This run uses the ASAP7 PDK with modified .lib files. The gates' delay, capacitance and power values were changed, so the results differ from those of the original ASAP7. The other PDK files (.lef, .gds, wire RC) are unchanged.

[src/rtl/rx_cmd_parser.sv]
// Line-oriented command parser: turns "<letter> [hex digits] CR|LF" into cmd/arg with a handshake.
// Optional byte echo to the transmitter is built when RX_CMD_ECHO_EN is defined.
module rx_cmd_parser (
    input  logic        clk,
    input  logic        rst,
    input  logic [7:0]  d_rx,
    input  logic        vld_rx,
    output logic        rdy_rx,
    output logic [2:0]  cmd,
    output logic [31:0] arg,
    output logic        has_arg,
    output logic        cmd_vld,
    input  logic        cmd_rdy,
    output logic        err,
    output logic [7:0]  d_tx,
    output logic        vld_tx,
    input  logic        rdy_tx
);
    // state | meaning
    // IDLE  | waiting for a command letter; blanks and line ends ignored
    // ARG   | collecting hex digits until CR/LF
    // HOLD  | command presented on cmd_vld until cmd_rdy
    // ERR   | line rejected; discarding bytes until CR/LF
    typedef enum logic [1:0] {S_IDLE, S_ARG, S_HOLD, S_ERR} state_t;

    state_t      state, state_nxt;
    logic [2:0]  cmd_nxt;
    logic [31:0] arg_nxt;
    logic [3:0]  cnt, cnt_nxt;
    logic        has_arg_nxt;
    logic        err_nxt;
    logic        accept;
    logic        echo_block;
    logic        is_blank;
    logic        is_term;
    logic [2:0]  letter;
    logic        hex_ok;
    logic [3:0]  nibble;

    assign accept   = vld_rx && rdy_rx;
    assign is_term  = (d_rx == 8'h0D) || (d_rx == 8'h0A);
    assign is_blank = (d_rx == 8'h20);
    assign rdy_rx   = (state != S_HOLD) && !echo_block;
    assign cmd_vld  = (state == S_HOLD);

    // Letters differ from their lower case only in bit 5, so fold case first.
    always_comb begin
        letter = 3'd0;
        case (d_rx | 8'h20)
            8'h70:   letter = 3'd1;
            8'h72:   letter = 3'd2;
            8'h73:   letter = 3'd3;
            8'h62:   letter = 3'd4;
            8'h67:   letter = 3'd5;
            8'h64:   letter = 3'd6;
            8'h69:   letter = 3'd7;
            default: letter = 3'd0;
        endcase
    end

    always_comb begin
        hex_ok = 1'b0;
        nibble = 4'd0;
        if (d_rx >= 8'h30 && d_rx <= 8'h39) begin
            hex_ok = 1'b1;
            nibble = d_rx[3:0];
        end else if ((d_rx >= 8'h41 && d_rx <= 8'h46) || (d_rx >= 8'h61 && d_rx <= 8'h66)) begin
            hex_ok = 1'b1;
            nibble = d_rx[3:0] + 4'd9;
        end
    end

    always_comb begin
        state_nxt   = state;
        cmd_nxt     = cmd;
        arg_nxt     = arg;
        cnt_nxt     = cnt;
        has_arg_nxt = has_arg;
        err_nxt     = 1'b0;
        case (state)
            S_IDLE: begin
                if (accept && !is_blank && !is_term) begin
                    if (letter != 3'd0) begin
                        cmd_nxt   = letter;
                        arg_nxt   = 32'd0;
                        cnt_nxt   = 4'd0;
                        state_nxt = S_ARG;
                    end else begin
                        state_nxt = S_ERR;
                    end
                end
            end
            S_ARG: begin
                if (accept && !is_blank) begin
                    if (hex_ok) begin
                        if (cnt == 4'd8) begin
                            state_nxt = S_ERR;
                        end else begin
                            arg_nxt = {arg[27:0], nibble};
                            cnt_nxt = cnt + 4'd1;
                        end
                    end else if (is_term) begin
                        has_arg_nxt = (cnt != 4'd0);
                        state_nxt   = S_HOLD;
                    end else begin
                        state_nxt = S_ERR;
                    end
                end
            end
            S_HOLD: begin
                if (cmd_rdy) state_nxt = S_IDLE;
            end
            S_ERR: begin
                if (accept && is_term) begin
                    err_nxt   = 1'b1;
                    state_nxt = S_IDLE;
                end
            end
            default: state_nxt = S_IDLE;
        endcase
    end

    always_ff @(posedge clk) begin
        if (rst) begin
            state   <= S_IDLE;
            cmd     <= 3'd0;
            arg     <= 32'd0;
            cnt     <= 4'd0;
            has_arg <= 1'b0;
            err     <= 1'b0;
        end else begin
            state   <= state_nxt;
            cmd     <= cmd_nxt;
            arg     <= arg_nxt;
            cnt     <= cnt_nxt;
            has_arg <= has_arg_nxt;
            err     <= err_nxt;
        end
    end

`ifdef RX_CMD_ECHO_EN
    // One-entry echo buffer; a new byte may land on the same edge the old one drains.
    assign echo_block = vld_tx && !rdy_tx;

    always_ff @(posedge clk) begin
        if (rst) begin
            d_tx   <= 8'd0;
            vld_tx <= 1'b0;
        end else if (accept) begin
            d_tx   <= d_rx;
            vld_tx <= 1'b1;
        end else if (rdy_tx) begin
            vld_tx <= 1'b0;
        end
    end
`else
    logic unused_rdy_tx;
    assign unused_rdy_tx = rdy_tx;
    assign echo_block    = 1'b0;
    assign d_tx          = 8'd0;
    assign vld_tx        = 1'b0;
`endif

endmodule

[config.mk]
export PLATFORM = asap7
export DESIGN_NAME = rx_cmd_parser
export DESIGN_NICKNAME = d
export VERILOG_FILES = /design/src/rtl/rx_cmd_parser.sv
export SDC_FILE = /design/constraint.sdc
export NUM_CORES = 1
export LEC_CHECK = 0
export BUFFER_PORTS_ARGS = -buffer_cell BUFx2_ASAP7_75t_R
export CAP_MARGIN = 20
export CORE_ASPECT_RATIO = 2
export CORE_UTILIZATION = 30
export CORNER = TC
export DETAILED_ROUTE_END_ITERATION = 8
export PLACE_DENSITY = 0.52
export SYNTH_ARGS = -nofsm -noshare
export SYNTH_HDL_FRONTEND = slang
export SYNTH_SLANG_ARGS = --single-unit
export TC_NLDM_LIB_FILES = /design/modified/asap7sc7p5t_AO_RVT_TT_nldm_211120.lib /design/modified/asap7sc7p5t_INVBUF_RVT_TT_nldm_220122.lib /design/modified/asap7sc7p5t_OA_RVT_TT_nldm_211120.lib /design/modified/asap7sc7p5t_SIMPLE_RVT_TT_nldm_211120.lib /design/modified/asap7sc7p5t_SEQ_RVT_TT_nldm_220123.lib
[constraint.sdc]
# times in ps, capacitances in fF
create_clock -name clk -period 720 [get_ports clk]
set_input_delay 72 -clock clk [delete_from_list [all_inputs] [get_ports clk]]
set_output_delay 72 -clock clk [all_outputs]
set_load 2 [all_outputs]
[asap7_excerpts/config.mk]
# From asap7/config.mk (excerpt)
# The design's config.mk overrides what is set with ?=.
export DONT_USE_CELLS          = *x1p*_ASAP7* *xp*_ASAP7*
export DONT_USE_CELLS          += SDF* ICG*
export MIN_ROUTING_LAYER       ?= M2
export MIN_CLK_ROUTING_LAYER   ?= M4
export MAX_ROUTING_LAYER       ?= M7
[asap7_excerpts/tech.lef]
# From asap7/lef/asap7_tech_1x_201209.lef (excerpt)
LAYER M1
  TYPE ROUTING ;
  DIRECTION VERTICAL ;
  PITCH 0.036 ;
  WIDTH 0.018 ;
END M1
LAYER M2
  TYPE ROUTING ;
  DIRECTION HORIZONTAL ;
  WIDTH 0.018 ;
  PITCH 0.045 0.036 ;
END M2
LAYER M3
  TYPE ROUTING ;
  DIRECTION VERTICAL ;
  PITCH 0.036 ;
  WIDTH 0.018 ;
END M3
LAYER M4
  TYPE ROUTING ;
  DIRECTION HORIZONTAL ;
  PITCH 0.048 ;
  WIDTH 0.024 ;
END M4
LAYER M5
  TYPE ROUTING ;
  DIRECTION VERTICAL ;
  PITCH 0.048 ;
  WIDTH 0.024 ;
END M5
LAYER M6
  TYPE ROUTING ;
  DIRECTION HORIZONTAL ;
  PITCH 0.064 ;
  WIDTH 0.032 ;
END M6
LAYER M7
  TYPE ROUTING ;
  DIRECTION VERTICAL ;
  PITCH 0.064 ;
  WIDTH 0.032 ;
  TYPE ROUTING ;
  DIRECTION VERTICAL ;
END M7
# From asap7/lef/asap7sc7p5t_28_R_1x_220121a.lef (excerpt)
SITE asap7sc7p5t
  CLASS CORE ;
  SIZE 0.054 BY 0.270 ;
END asap7sc7p5t
[asap7_excerpts/setRC.tcl]
# From asap7/setRC.tcl (excerpt)
# Resistance in kohm and capacitance in fF, per um of wire. Final timing uses extracted values instead.
set_layer_rc -layer M2 -resistance 4.62311E-02 -capacitance 1.84542E-01
set_layer_rc -layer M3 -resistance 3.63251E-02 -capacitance 1.53955E-01
set_layer_rc -layer M4 -resistance 2.03083E-02 -capacitance 1.89434E-01
set_layer_rc -layer M5 -resistance 1.93005E-02 -capacitance 1.71593E-01
set_layer_rc -layer M6 -resistance 1.18619E-02 -capacitance 1.76146E-01
set_layer_rc -layer M7 -resistance 1.25311E-02 -capacitance 1.47030E-01
set_wire_rc -signal -resistance 3.23151E-02 -capacitance 1.73323E-01
set_wire_rc -clock -resistance 5.13971E-02 -capacitance 1.44549E-01
[asap7_excerpts/modified/cells.lib]
/* modified .lib: these are not the original PDK's values */
/* An excerpt, not the whole library; the values are the modified ones that the flow read. It holds,
   for a selection of cell families, the type with the most total area after synthesis of the first
   run. It also covers part of the worst setup path after layout of the first run. Delay tables are
   given for some arcs of that path, cut to the rows and columns near its slews and loads. Of an
   arc's conditions, only those that set its delay on the path are kept. Further tables are
   examples, with their first few index points only. All files have the units and conditions of the
   first. Other cells, attributes and tables are omitted. */
/* /design/modified/asap7sc7p5t_AO_RVT_TT_nldm_211120.lib (modified) */
library (asap7sc7p5t_AO_RVT_TT_nldm_211120) {
  delay_model : table_lookup;
  capacitive_load_unit (1,ff);
  leakage_power_unit : "1pW";
  time_unit : "1ps";
  voltage_unit : "1V";
  input_threshold_pct_fall : 50;
  input_threshold_pct_rise : 50;
  nom_voltage : 0.7;
  output_threshold_pct_fall : 50;
  output_threshold_pct_rise : 50;
  slew_lower_threshold_pct_fall : 10;
  slew_lower_threshold_pct_rise : 10;
  slew_upper_threshold_pct_fall : 90;
  slew_upper_threshold_pct_rise : 90;
  lu_table_template (delay_template_7x7_x1) {
    variable_1 : input_net_transition;
    variable_2 : total_output_net_capacitance;
  }
  power_lut_template (power_template_7x7_x1) {
    variable_1 : input_transition_time;
    variable_2 : total_output_net_capacitance;
  }
  cell (AO21x1_ASAP7_75t_R) {
    area : 0.08748;
    pin (Y) {
      direction : output;
      function : "(A1 * A2) + (B)";
      max_capacitance : 46.08;
      timing () {
        related_pin : "B";
        timing_sense : positive_unate;
        timing_type : combinational;
        when : "(!A1 * A2)";
        cell_fall (delay_template_7x7_x1) {
          index_1 ("40, 80");
          index_2 ("11.52, 23.04");
          values ( \
            "79.8443, 125.028", \
            "88.1197, 133.346" \
          );
        }
      }
    }
    pin (A1) {
      direction : input;
      capacitance : 0.544905;
    }
    pin (A2) {
      direction : input;
      capacitance : 0.55862;
    }
    pin (B) {
      direction : input;
      capacitance : 0.559322;
    }
  }
  cell (AOI21x1_ASAP7_75t_R) {
    area : 0.11664;
    leakage_power () {
      value : 134.577;
    }
    pin (Y) {
      direction : output;
      function : "(!A1 * !B) + (!A2 * !B)";
      max_capacitance : 23.04;
      internal_power () {
        related_pin : "B";
        when : "(!A1 * !A2)";
        rise_power (power_template_7x7_x1) {
          index_1 ("5, 10");
          index_2 ("0.36, 0.72, 1.44");
          values ( \
            "0.218145, 0.221539, 0.225681", \
            "0.213204, 0.217426, 0.221245" \
          );
        }
      }
    }
    pin (A1) {
      direction : input;
      capacitance : 1.09027;
    }
    pin (A2) {
      direction : input;
      capacitance : 0.944023;
    }
    pin (B) {
      direction : input;
      capacitance : 1.11168;
    }
  }
}
/* /design/modified/asap7sc7p5t_INVBUF_RVT_TT_nldm_220122.lib (modified) */
library (asap7sc7p5t_INVBUF_RVT_TT_nldm_211120) {
  lu_table_template (delay_template_7x7_x1) {
    variable_1 : input_net_transition;
    variable_2 : total_output_net_capacitance;
  }
  cell (BUFx2_ASAP7_75t_R) {
    area : 0.0729;
    leakage_power () {
      value : 151.433;
    }
    pin (Y) {
      direction : output;
      function : "A";
      max_capacitance : 92.16;
      timing () {
        related_pin : "A";
        timing_sense : positive_unate;
        timing_type : combinational;
        cell_rise (delay_template_7x7_x1) {
          index_1 ("5, 10, 20");
          index_2 ("1.44, 2.88");
          values ( \
            "32.0501, 38.3251", \
            "35.4144, 41.5576", \
            "41.5284, 47.7131" \
          );
        }
      }
    }
    pin (A) {
      direction : input;
      capacitance : 0.411395;
    }
  }
  cell (INVx1_ASAP7_75t_R) {
    area : 0.04374;
    leakage_power () {
      value : 80.3193;
    }
    pin (Y) {
      direction : output;
      function : "!A";
      max_capacitance : 46.08;
      timing () {
        related_pin : "A";
        timing_sense : negative_unate;
        timing_type : combinational;
        cell_fall (delay_template_7x7_x1) {
          index_1 ("40, 80");
          index_2 ("1.44, 2.88, 5.76");
          values ( \
            "28.6944, 39.579, 56.4289", \
            "38.1858, 53.4465, 75.8994" \
          );
        }
      }
    }
    pin (A) {
      direction : input;
      capacitance : 0.446348;
    }
  }
}
/* /design/modified/asap7sc7p5t_OA_RVT_TT_nldm_211120.lib (modified) */
library (asap7sc7p5t_OA_RVT_TT_nldm_211120) {
  lu_table_template (delay_template_7x7_x1) {
    variable_1 : input_net_transition;
    variable_2 : total_output_net_capacitance;
  }
  cell (OA211x2_ASAP7_75t_R) {
    area : 0.11664;
    leakage_power () {
      value : 137.848;
    }
    pin (Y) {
      direction : output;
      function : "(A1 * B * C) + (A2 * B * C)";
      max_capacitance : 92.16;
    }
    pin (A1) {
      direction : input;
      capacitance : 0.444164;
    }
    pin (A2) {
      direction : input;
      capacitance : 0.470386;
    }
    pin (B) {
      direction : input;
      capacitance : 0.358369;
    }
    pin (C) {
      direction : input;
      capacitance : 0.368053;
    }
  }
  cell (OAI22x1_ASAP7_75t_R) {
    area : 0.1458;
    pin (Y) {
      direction : output;
      function : "(!A1 * !A2) + (!B1 * !B2)";
      max_capacitance : 46.08;
      timing () {
        related_pin : "B2";
        timing_sense : negative_unate;
        timing_type : combinational;
        when : "(A1 * A2 * !B1)";
        cell_rise (delay_template_7x7_x1) {
          index_1 ("20, 40");
          index_2 ("0.72, 1.44, 2.88");
          values ( \
            "22.3215, 26.1554, 33.5824", \
            "29.0517, 33.9694, 42.471" \
          );
        }
      }
    }
    pin (A1) {
      direction : input;
      capacitance : 0.973946;
    }
    pin (A2) {
      direction : input;
      capacitance : 1.09946;
    }
    pin (B1) {
      direction : input;
      capacitance : 0.890661;
    }
    pin (B2) {
      direction : input;
      capacitance : 1.02083;
    }
  }
}
/* /design/modified/asap7sc7p5t_SIMPLE_RVT_TT_nldm_211120.lib (modified) */
library (asap7sc7p5t_SIMPLE_RVT_TT_nldm_211120) {
  lu_table_template (delay_template_7x7_x1) {
    variable_1 : input_net_transition;
    variable_2 : total_output_net_capacitance;
  }
  power_lut_template (power_template_7x7_x1) {
    variable_1 : input_transition_time;
    variable_2 : total_output_net_capacitance;
  }
  cell (AND3x1_ASAP7_75t_R) {
    area : 0.08748;
    leakage_power () {
      value : 74.5624;
    }
    pin (Y) {
      direction : output;
      function : "(A * B * C)";
      max_capacitance : 46.08;
      timing () {
        related_pin : "A";
        timing_sense : positive_unate;
        timing_type : combinational;
        cell_rise (delay_template_7x7_x1) {
          index_1 ("5, 10, 20");
          index_2 ("0.72, 1.44");
          values ( \
            "32.1977, 37.7578", \
            "34.1025, 39.7322", \
            "38.3157, 43.7835" \
          );
        }
      }
    }
    pin (A) {
      direction : input;
      capacitance : 0.513087;
    }
    pin (B) {
      direction : input;
      capacitance : 0.481123;
    }
    pin (C) {
      direction : input;
      capacitance : 0.480492;
    }
  }
  cell (NAND2x1_ASAP7_75t_R) {
    area : 0.08748;
    leakage_power () {
      value : 70.2513;
    }
    pin (Y) {
      direction : output;
      function : "(!A) + (!B)";
      max_capacitance : 46.08;
      timing () {
        related_pin : "B";
        timing_sense : negative_unate;
        timing_type : combinational;
        cell_rise (delay_template_7x7_x1) {
          index_1 ("40, 80");
          index_2 ("1.44, 2.88");
          values ( \
            "35.3443, 46.9213", \
            "48.1935, 63.877" \
          );
        }
      }
    }
    pin (A) {
      direction : input;
      capacitance : 0.722834;
    }
    pin (B) {
      direction : input;
      capacitance : 0.722942;
    }
  }
  cell (NOR2x1_ASAP7_75t_R) {
    area : 0.08748;
    leakage_power () {
      value : 102.578;
    }
    pin (Y) {
      direction : output;
      function : "(!A * !B)";
      max_capacitance : 46.08;
    }
    pin (A) {
      direction : input;
      capacitance : 0.680925;
    }
    pin (B) {
      direction : input;
      capacitance : 0.691682;
    }
  }
  cell (NOR2x2_ASAP7_75t_R) {
    area : 0.1458;
    pin (Y) {
      direction : output;
      function : "(!A * !B)";
      max_capacitance : 92.16;
      timing () {
        related_pin : "A";
        timing_sense : negative_unate;
        timing_type : combinational;
        cell_fall (delay_template_7x7_x1) {
          index_1 ("40, 80");
          index_2 ("2.88, 5.76");
          values ( \
            "41.1914, 52.6283", \
            "55.0146, 70.9433" \
          );
        }
      }
    }
    pin (A) {
      direction : input;
      capacitance : 1.31294;
    }
    pin (B) {
      direction : input;
      capacitance : 1.39456;
    }
  }
  cell (OR3x1_ASAP7_75t_R) {
    area : 0.08748;
    pin (Y) {
      direction : output;
      function : "(A) + (B) + (C)";
      max_capacitance : 46.08;
      timing () {
        related_pin : "B";
        timing_sense : positive_unate;
        timing_type : combinational;
        cell_fall (delay_template_7x7_x1) {
          index_1 ("160, 320");
          index_2 ("1.44, 2.88");
          values ( \
            "81.0504, 90.3967", \
            "103.926, 114.059" \
          );
        }
      }
    }
    pin (A) {
      direction : input;
      capacitance : 0.473207;
    }
    pin (B) {
      direction : input;
      capacitance : 0.44245;
    }
    pin (C) {
      direction : input;
      capacitance : 0.442678;
    }
  }
  cell (OR4x1_ASAP7_75t_R) {
    area : 0.10206;
    leakage_power () {
      value : 142.123;
    }
    pin (Y) {
      direction : output;
      function : "(A) + (B) + (C) + (D)";
      max_capacitance : 46.08;
      internal_power () {
        related_pin : "D";
        rise_power (power_template_7x7_x1) {
          index_1 ("5, 10");
          index_2 ("0.72, 1.44, 2.88");
          values ( \
            "0.0865757, 0.0901377, 0.09324", \
            "0.0838084, 0.0872003, 0.0904563" \
          );
        }
      }
    }
    pin (A) {
      direction : input;
      capacitance : 0.47694;
    }
    pin (B) {
      direction : input;
      capacitance : 0.441484;
    }
    pin (C) {
      direction : input;
      capacitance : 0.438222;
    }
    pin (D) {
      direction : input;
      capacitance : 0.453786;
    }
  }
  cell (TIELOx1_ASAP7_75t_R) {
    area : 0.04374;
    leakage_power () {
      value : 1.63903;
    }
    pin (L) {
      direction : output;
      function : "0";
    }
  }
  cell (XOR2x1_ASAP7_75t_R) {
    area : 0.17496;
    leakage_power () {
      value : 257.599;
    }
    pin (Y) {
      direction : output;
      function : "(A * !B) + (!A * B)";
      max_capacitance : 46.08;
      timing () {
        related_pin : "A";
        timing_sense : positive_unate;
        timing_type : combinational;
        when : "!B";
        cell_rise (delay_template_7x7_x1) {
          index_1 ("5, 10, 20");
          index_2 ("0.72, 1.44");
          values ( \
            "23.5496, 27.869", \
            "25.8922, 30.1268", \
            "30.2963, 34.4887" \
          );
        }
      }
    }
    pin (A) {
      direction : input;
      capacitance : 1.41267;
    }
    pin (B) {
      direction : input;
      capacitance : 1.416;
    }
  }
}
/* /design/modified/asap7sc7p5t_SEQ_RVT_TT_nldm_220123.lib (modified) */
library (asap7sc7p5t_SEQ_RVT_TT_nldm_220123) {
  lu_table_template (delay_template_7x7) {
    variable_1 : input_net_transition;
    variable_2 : total_output_net_capacitance;
  }
  power_lut_template (passive_power_template_7x1) {
    variable_1 : input_transition_time;
  }
  cell (DFFHQNx1_ASAP7_75t_R) {
    area : 0.2916;
    leakage_power () {
      value : 199.871;
    }
    pin (QN) {
      direction : output;
      function : "IQN";
      max_capacitance : 46.08;
      timing () {
        related_pin : "CLK";
        timing_sense : non_unate;
        timing_type : rising_edge;
        cell_rise (delay_template_7x7) {
          index_1 ("40, 80");
          index_2 ("2.88, 5.76");
          values ( \
            "91.1239, 108.417", \
            "100.787, 118.086" \
          );
        }
      }
    }
    pin (CLK) {
      direction : input;
      capacitance : 0.441504;
      internal_power () {
        when : "(!D * !QN)";
        fall_power (passive_power_template_7x1) {
          index_1 ("5, 10");
          values ( \
            "0.533668, 0.530477" \
          );
        }
      }
    }
    pin (D) {
      direction : input;
      capacitance : 0.519704;
    }
    ff (IQN,IQNN) {
      clocked_on : "CLK";
      next_state : "!D";
    }
  }
}
(results with the modified .lib)
**The excerpt's cells in the synthesized netlist of the first run**

Instances and area:

| library cell | count | total area (µm²) |
|---|---|---|
| DFFHQNx1 | 43 | 12.539 |
| AOI21x1 | 33 | 3.849 |
| AO21x1 | 41 | 3.587 |
| OR4x1 | 30 | 3.062 |
| INVx1 | 51 | 2.231 |
| BUFx2 | 27 | 1.968 |
| AND3x1 | 17 | 1.487 |
| OR3x1 | 11 | 0.962 |
| OA211x2 | 7 | 0.816 |
| NOR2x1 | 6 | 0.525 |
| NAND2x1 | 5 | 0.437 |
| NOR2x2 | 2 | 0.292 |
| OAI22x1 | 2 | 0.292 |
| XOR2x1 | 1 | 0.175 |
| TIELOx1 | 1 | 0.044 |
| types not in the excerpt (25) | 60 | 7.465 |
| total | 337 | 39.730 |

**Slew, load and delay along the final worst setup path of the first run**

Loads are pin plus wire capacitance. Wire resistance can move a delay away from a plain table lookup.

- Path kind: register to register
- Launch clock arrival: 109.6 ps

Arc by arc:

| library cell | arc | edge in and out | wire delay to the input (ps) | input slew (ps) | fanout | load capacitance (fF) | arc delay (ps) | arrival at the output (ps) |
|---|---|---|---|---|---|---|---|---|
| DFFHQNx1 | CLK -> QN | rise -> rise | 0.0 | 45.7 | 7 | 4.79 | 103.6 | 213.2 |
| INVx1 | A -> Y | rise -> fall | 0.7 | 71.8 | 4 | 2.46 | 46.3 | 260.3 |
| NAND2x1 | B -> Y | fall -> rise | 0.1 | 53.7 | 2 | 2.28 | 47.3 | 307.7 |
| NOR2x2 | A -> Y | rise -> fall | 0.2 | 60.8 | 5 | 4.54 | 56.0 | 363.8 |
| AO21x1 | B -> Y | fall -> fall | 0.3 | 60.8 | 32 | 20.31 | 116.1 | 480.2 |
| OR3x1 | B -> Y | fall -> fall | 4.7 | 183.3 | 2 | 2.18 | 89.2 | 574.1 |
| OAI22x1 | B2 -> Y | fall -> rise | 0.1 | 36.7 | 1 | 0.74 | 28.0 | 602.2 |

- Arrival time: 602.3 ps
- Data required time: 810.6 ps
- Setup slack: 208.3 ps

(results with the modified .lib)
==> results of run 1 <==
==> cell type report <==
type / count / area [µm²]
Clock inverter: 2 / 0.131
Multi-Input combinational cell: 198 / 20.7
Inverter: 55 / 2.52
Tie cell: 9 / 0.394
Sequential cell: 43 / 12.5
Clock buffer: 6 / 0.831
Tap cell: 118 / 3.44
Timing Repair Buffer: 54 / 4.24
Fill cell: 699 / 84.2
==> per-stage QoR <==
step                total power, mW  hold WS (ps)  area, µm²   util
floorplan                     0.175          72.7       40.1      -
global placement              0.167          76.8       43.9  0.340
detailed placement            0.168          76.8       43.9  0.340
CTS                           0.220          42.9       44.8  0.347
global route                  0.227          43.3       44.8  0.347
finish                        0.219          45.4       44.8  0.347
==> worst register-to-register path: cells and delay by family, from the launching register on <==
kind	cells	stage delay, ps
compound gates	2	145
flops	1	104
simple gates	3	197
buf+inv	1	47
==> path summary, 6_finish.rpt <==
check / from / end / slack, ps
worst min-delay path: rst / arg[7] / 45
worst max register to register: state[0] / cnt[3] / 208
worst max-delay path: state[0] / cnt[3] / 208
worst min register to register: has_arg / has_arg / 75
==> kinds of logic (layout without fill, tap and decap cells) <==
group | Yosys count | after routing | synth area share
AOI/OAI and AO/OA | 100 | 100 | 0.272
xor gates and xnor gates | 2 | 2 | 0.00844
other | 1 | 9 | 0.00110
and+or+nand+nor | 96 | 96 | 0.242
buffers and inverters | 95 | 117 | 0.161
DFF | 43 | 43 | 0.316
==> state kept, by name (all words and copies together) (netlist names) <==
name and flops:
arg 32, cmd 3, cnt 4, err 1
has_arg 1, state 2
==> power by group through the flow <==
stage | clock (mW) | sequential (mW) | combinational (mW)
2_1_floorplan | 0 | 0.0748 | 0.101
3_3_place_gp | 0 | 0.0776 | 0.0896
3_5_place_dp | 0 | 0.0775 | 0.0900
4_1_cts | 0.0554 | 0.0744 | 0.0903
5_1_grt | 0.0575 | 0.0748 | 0.0952
6_report | 0.0545 | 0.0744 | 0.0903
==> per-layer routing <==
layer / GRT usage / vias up / share of wire
M6: 0 / 0 / 0
M4: 0.0148 / 30 / 0.065
M7: 0 / - / 0
M3: 0.129 / 138 / 0.55
M5: 0.0216 / 0 / 0.035
M2: 0.112 / 1564 / 0.34
M1: - / 1198 / -
==> cells in the mapped netlist, drive strengths merged, types with 2 or more instances <==
cell type,n
BUF,40
AOI21,33
NOR2,8
AND4,6
AND5,2
NAND2,7
AND3,17
DFFHQN,43
AOI211,3
OR5,2
AND2,8
OAI21,2
OAI22,2
OR2,4
INV,55
OR3,11
AO32,3
OA211,7
AO21,41
OR4,30
OA21,6
==> summary.txt, run 1 <==
Setup path
  • Crit path max-delay family: simple AND/OR/NAND/NOR gates
  • WP data required: approximately 810 ps
  • Number of cells on the critical path: 6
  • Crit path launch type: flop
  • Reg2reg path depth: 6
  • Max FO, Critical Path: 32
  • Worst path cell trace: INVx1 -> NAND2x1 -> NOR2x2 -> AO21x1 -> OR3x1 -> OAI22x1
  • CP Buf/Inv Count: 1
  • Crit path capture type: flop
  • Crit-path slowest cell: AO21x1
  • Crit-path max cell delay: 116 ps
  • WP data arrival: 602 ps
  • Worst setup path class: reg -> reg

Power and ir drop
  • PwrDens: 4890 mW/mm²
  • Internal Power: 0.132 mW
  • VDD IR max: 1150 µV
  • Static Leakage: around 42 nW
  • Switching Share: 0.400
  • Comb power frac: 0.412
  • Clock Power Share: 0.249
  • Psw: 0.0876 mW
  • Reg power frac: 0.339

Run status
  • Status: finished, final reports clean

CTS
  • Root Buffer: BUFx4
  • Setup Buffers After CTS: 0
  • TritonCTS clock tree: done
  • Worst-path clk slew: 46 ps
  • CTS max path bufs: 2
  • Number of buffers created by CTS: 5
  • Hold buffer count at CTS: 0
  • Clock sink count: 43
  • H-tree depth: 2
  • Worst skew pair latency: 111 ps
  • Post-CTS Resized: 0

Drt
  • Total Wirelength: between 800 and 900 µm
  • Drt pass-1 iters: 3
  • Drt drc: 0
  • M4 routed WL: 56 µm
  • Wire length on M3: 479 µm
  • Vias post-DR: 2930
  • Detail Route Antenna Nets: 0
  • Starting DRT DRC Count: 64
  • Via-to-Cell Ratio: 6.04
  • Average routed wire per standard cell: approximately 1.8 µm
  • DRT M2 WL: 297 µm

Cells and area
  • Post-Layout Cell Count: 485
  • # nets final: about 380
  • Most frequent cells in the layout: INVx1 (51), BUFx2 (49), DFFHQNx1 (43), AO21x1 (41), AOI21x1 (33)
  • P&R area growth vs syn: 12.8%
  • Antenna diodes: 0
  • Commonest non-fill, non-tap cell in the layout: INVx1
  • Share of cells above drive strength 1: 0.272

Logic synthesis
  • Leading area contributor after synthesis: DFFHQNx1
  • Distinct cells, synth: 40
  • Async SR Flop Fraction: 0
  • Part of the Yosys area used for sequential elements: 0.316
  • Yosys top cell area share: 0.316
  • FF+latch count, synth: between 40 and 50
  • Post-Syn Instances: between 300 and 400
  • Syn avg cell area: about 0.12 µm²
  • Synth Flop Type: DFFHQNx1
  • Main area contributors after synthesis: DFFHQNx1 (32%), AOI21x1 (9.7%), AO21x1 (9.0%)
  • Synth Warn #: 1
  • Mapped Area: 39.7 µm²

Job
  • Number of max-cap violations: 0

Die
  • IO Count: slightly above 60
  • Die W: 10.1 µm
  • Die Height: 18.3 µm
  • Die ar.: around 190 µm²
  • Core ar.: 129 µm²
  • Starting Density: 0.308
  • Row count: between 50 and 60

Placement
  • Setup WS pre-CTS: 133 ps
  • Placed instance count: between 400 and 500
  • Gpl congestion: 0.510
  • Final HPWL DP: 644 µm
  • I/O Buffers: 50

Global routing
  • Vias in the first global route: between 2000 and 3000
  • Largest net degree at the start of global routing: 38
  • Gr usage total: 0.0579
  • Total gr overflow: 0
  • Global-route wire length before repair: 1.38 mm

STA
  • Setup-failing EPs final: 0
  • Fmax achieved: 1950 MHz
  • RSZ-0062 raised after global routing: no
  • Worst slew margin: 0.284
  • Final slew viol count: 0
  • Final WS setup: 208 ps
  • Setup TNS: 0 ps
  • Period minus WS final: around 510 ps
  • Layout Skew: 5.93 ps
  • Least-Margin Pin Slew: 229 ps
  • Hold Vio Cnt, Final: 0
  • Period Utilization, post-route: 0.711

Hold path
  • Worst hold path depth: 3
  • Hold Crit Class: in -> reg
Note: power is estimated with default switching activity, not from simulation.
==> run 2, diff against run 1 <==
==> constraint.sdc (replaced) <==
# times in ps, capacitances in fF
create_clock -name clk -period 527 [get_ports clk]
set_input_delay 52.7 -clock clk [delete_from_list [all_inputs] [get_ports clk]]
set_output_delay 52.7 -clock clk [all_outputs]
set_load 2 [all_outputs]
(results with the modified .lib)
==> summary.txt, run 2 (synthesis results as in run 1) <==
Run status
  • Status: finished, final reports clean

STA
  • Hold Vio Cnt, Final: 0
  • RSZ-0062 raised after global routing: no
  • Least-Margin Pin Slew: approximately 150 ps
  • Setup TNS: 0 ps
  • Worst slew margin: 0.529
  • Period minus WS final: 457 ps
  • Fmax achieved: approximately 2200 MHz
  • Final slew viol count: 0
  • Setup-failing EPs final: 0
  • Layout Skew: 7.57 ps
  • Period Utilization, post-route: 0.867

Cells and area
  • Top reg by flops: arg
  • P&R area growth vs syn: 13.7%
  • # nets final: 383
  • Flip-flop count of the largest register after layout: 32
  • Largest regs: arg: 32 flops, cnt: 4 flops, cmd: 3 flops
  • Most frequent cells in the layout: INVx1 (52), BUFx2 (49), DFFHQNx1 (43), AO21x1 (41), AOI21x1 (33)
  • Post-Layout Cell Count: 489
  • Antenna diodes: 0
  • Finished Core Util: 0.350
  • Commonest non-fill, non-tap cell in the layout: INVx1
  • Share of cells above drive strength 1: 0.278

Power and ir drop
  • PwrDens: 6500 mW/mm²
  • Static Leakage: approximately 43 nW
  • VDD IR max: 1690 µV

Die
  • Row count: 59
  • Die W: 10.1 µm
  • Die ar.: between 150 and 200 µm²
  • Starting Density: 0.308
  • Core ar.: 129 µm²
  • Die Height: 18.3 µm
  • IO Count: 61

CTS
  • Setup Buffers After CTS: 0
  • CTS max path bufs: 2
  • Worst-path clk slew: 48 ps
  • Hold buffer count at CTS: 0
  • Worst skew pair latency: about 110 ps
  • Clock sink count: 43
  • H-tree depth: 2
  • Number of buffers created by CTS: 5
  • TritonCTS clock tree: done
  • Root Buffer: BUFx4
  • Post-CTS Resized: 0

Global routing
  • Vias in the first global route: 2888
  • Gr usage total: 0.0594
  • Global-route wire length before repair: 1.43 mm
  • Total gr overflow: 0
  • Largest net degree at the start of global routing: 37

Drt
  • Vias post-DR: just under 3000
  • Starting DRT DRC Count: 68
  • Detail Route Antenna Nets: 0
  • Top sig layer: M5
  • Average routed wire per standard cell: 1.79 µm
  • M4 routed WL: 63 µm
  • Total Wirelength: 873 µm
  • DRT M2 WL: around 280 µm
  • Drt pass-1 iters: 3
  • Via-to-Cell Ratio: 6.08
  • Wire length on M3: 496 µm
  • Drt drc: 0

Setup path
  • Worst path cell trace: INVx1 -> NAND2x1 -> NOR2x2 -> AO21x1 -> BUFx6f -> OR5x1 -> AOI21x1
  • WP data arrival: 552 ps
  • Crit path launch type: flop
  • Max FO, Critical Path: 32
  • Crit-path max cell delay: between 90 and 100 ps
  • Crit-path slowest cell: DFFHQNx1
  • Crit path max-delay family: simple AND/OR/NAND/NOR gates
  • WP data required: 622 ps
  • CP Buf/Inv Count: 2
  • Worst setup path class: reg -> reg
  • Crit path capture type: flop

Hold path
  • Hold Crit Class: in -> reg

Placement
  • Placed instance count: 481
  • Gpl congestion: 0.516
  • I/O Buffers: 50
  • Final HPWL DP: 653 µm

Job
  • Number of max-cap violations: 0
[run 2: layout make-up]
class                           instances  area [µm²]
Fill cell                             685        83.8
Multi-Input combinational cell        198        20.7
Sequential cell                        43        12.5
Timing Repair Buffer                   58        4.83
Tap cell                              118        3.44
Inverter                               55        2.52
Clock buffer                            5       0.510
Tie cell                                9       0.394
Clock inverter                          3       0.219
[run 2: final timing paths]
path,end,slack [ps],startpoint,cells after the start
worst min register to register,has_arg,75,has_arg,1
worst max register to register,arg[0],70,state[0],7
worst min-delay path,arg[7],21,rst,3
worst max-delay path,arg[0],70,state[0],7
[run 2: power breakdown]
group	switching, mW	leakage (nW)	total [mW]	internal, mW
clock	0.0308	1.02	0.0569	0.0261
combinational	0.0836	33.8	0.135	0.0514
sequential	0.00525	8.20	0.101	0.0962
total	0.120	43.1	0.294	0.174
[run 2: layer usage]
metal  track usage  up-vias
M1               -     1206
M2           0.114     1584
M5          0.0218        0
M7               0        -
M6               0        0
M4          0.0135       31
M3           0.135      153
[run 2: stage by stage]
| step | setup WS [ps] | hold WS, ps | cell area [µm²] | power, mW |
|---|---|---|---|---|
| finish | 70.2 | 21.4 | 45.2 | 0.294 |
| CTS | 68.9 | 22.7 | 45.2 | 0.296 |
| floorplan | 81.4 | 72.7 | 40.1 | 0.239 |
| global route | 46.7 | 21.5 | 45.2 | 0.305 |
| global placement | 10.7 | 76.9 | 44.5 | 0.241 |
| detailed placement | 9.25 | 76.8 | 44.5 | 0.241 |
[run 2: worst register-to-register path, stage delays in order (launching register included)]
cell and delay (ps):
DFFHQNx1 100, INVx1 46, NAND2x1 48, NOR2x2 54, AO21x1 40, BUFx6f 55, OR5x1 83, AOI21x1 18
==> run 3, diff against run 2 <==
--- a/config.mk
+++ b/config.mk
@@ -11,7 +11,7 @@
 export CORE_UTILIZATION = 30
 export CORNER = TC
 export DETAILED_ROUTE_END_ITERATION = 8
-export PLACE_DENSITY = 0.52
+export REMOVE_ABC_BUFFERS = 1
 export SYNTH_ARGS = -nofsm -noshare
 export SYNTH_HDL_FRONTEND = slang
 export SYNTH_SLANG_ARGS = --single-unit
(results with the modified .lib)
==> summary.txt, run 3 (synthesis results as in run 1) <==
Run status
  • Status: finished, final reports clean

Cells and area
  • # nets final: approximately 390
  • Flip-flop count of the largest register after layout: 32
  • Share of cells above drive strength 1: 0.284
  • Post-Layout Cell Count: a little under 500
  • P&R area growth vs syn: 14.4%
  • Most frequent cells in the layout: INVx1 (51), BUFx2 (50), DFFHQNx1 (43), AO21x1 (41), AOI21x1 (33)
  • Commonest non-fill, non-tap cell in the layout: INVx1
  • Top reg by flops: arg
  • Antenna diodes: 0
  • Largest regs: arg: 32 flops, cnt: 4 flops, cmd: 3 flops

Hold path
  • Worst hold path depth: 3
  • Sink of the worst hold path: arg[8]
  • Hold Crit Start: rst
  • Hold Crit Class: in -> reg

Global routing
  • Global-route wire length before repair: roughly 1.3 mm
  • Gr usage total: 0.0551
  • Largest net degree at the start of global routing: 34
  • Total gr overflow: 0
  • Vias in the first global route: around 2900

STA
  • Least-Margin Pin Slew: 143 ps
  • Period Utilization, post-route: 0.888
  • Fmax achieved: 2140 MHz
  • Layout Skew: 6.34 ps
  • Final WS setup: 59.1 ps
  • Hold Vio Cnt, Final: 0
  • RSZ-0062 raised after global routing: no
  • Final slew viol count: 0
  • Period minus WS final: 468 ps
  • Worst slew margin: 0.552
  • Hold slack: between 10 and 15 ps
  • Setup-failing EPs final: 0

Setup path
  • Max FO, Critical Path: 23
  • Crit path launch type: flop
  • Reg-to-reg endpoint: arg[0]
  • Reg2reg path depth: 7
  • Beginning of the worst register-to-register path: state[0]
  • WP data required: 618 ps
  • R2R Setup Slk: 59 ps
  • WP data arrival: 559 ps
  • Worst setup path class: reg -> reg
  • CP startpoint: state[0]
  • Crit path capture type: flop

CTS
  • Hold buffer count at CTS: 1
  • Post-CTS Resized: 0
  • Root Buffer: BUFx4
  • Worst-path clk slew: between 40 and 50 ps
  • Clock sink count: 43
  • Number of buffers created by CTS: 5
  • H-tree depth: 2
  • Setup Buffers After CTS: 0
  • TritonCTS clock tree: done
  • CTS max path bufs: 2
  • Worst skew pair latency: 110 ps

Drt
  • Vias post-DR: 3015
  • Starting DRT DRC Count: 43
  • Drt drc: 0
  • Via-to-Cell Ratio: 6.14
  • Total Wirelength: between 800 and 900 µm
  • Detail Route Antenna Nets: 0
  • Drt pass-1 iters: 3
  • Average routed wire per standard cell: 1.68 µm

Die
  • IO Count: 61
  • Die ar.: 185 µm²
  • Starting Density: 0.308
  • Row count: 59
  • Core ar.: 129 µm²
  • Die Height: around 18 µm
  • Die W: 10.1 µm

Placement
  • I/O Buffers: 50
  • Final HPWL DP: roughly 620 µm
  • Setup WS pre-CTS: 6.37 ps
  • Gpl congestion: slightly above 0.5
  • Placed instance count: 483

Power and ir drop
  • Static Leakage: 43.5 nW
  • PwrDens: 6530 mW/mm²
  • VDD IR max: around 1600 µV
  • Overall Power: a little under 0.3 mW

Job
  • Number of max-cap violations: 0
run 3: cell count changes in the layout (fill, tap and decap cells not counted), sizes merged:
cell / delta
BUF: +3
INV: -1
run 3: layout make-up:
cell class                 instances  area, µm²
clock buffer                       5      0.510
clock inverter                     2      0.131
fill                             722       83.6
inverter                          55       2.52
multi-input combinational        198       20.7
sequential                        43       12.5
tap                              118       3.44
tie                                9      0.394
timing repair buffer              61       5.19
run 3: worst max path at each step:
stage / to / slack [ps] / cells after the start
6_report: arg[0] / 59 / 7
5_1_grt: arg[0] / 46 / 7
4_1_cts: arg[0] / 63 / 7
3_5_place_dp: arg[0] / 6 / 8
3_3_place_gp: arg[0] / 10 / 8
2_1_floorplan: arg[1] / -85 / 6
run 3: report_power, final:
group	switching (mW)	internal [mW]
Sequential	0.00536	0.0962
Combinational	0.0851	0.0557
Clock	0.0291	0.0252
run 3: worst max-delay path, cell delays in order (launching register included):
cell and delay, ps:
DFFHQNx1 102, INVx1 49, NAND2x1 49, NOR2x2 54
AO21x1 46, BUFx6f 55, OR5x1 73, AOI21x1 18
run 3: metal layers:
metal	part of all wire	up-vias	track usage	routed length [µm]
M2	0.32	1617	0.0981	261
M4	0.076	34	0.0148	63
M5	0.044	0	0.0249	36
M1	-	1211	-	-
M3	0.56	153	0.126	463
M6	0	0	0	0
M7	0	-	0	0
run 3: stage by stage:
stage,setup TNS [ps],utilization,cell area (µm²)
after global placement,0,0.347,44.7
after CTS,0,0.352,45.5
final,0,0.352,45.5
after global routing,0,0.352,45.5
after detailed placement,0,0.347,44.7
after floorplan,-1218,-,36.2
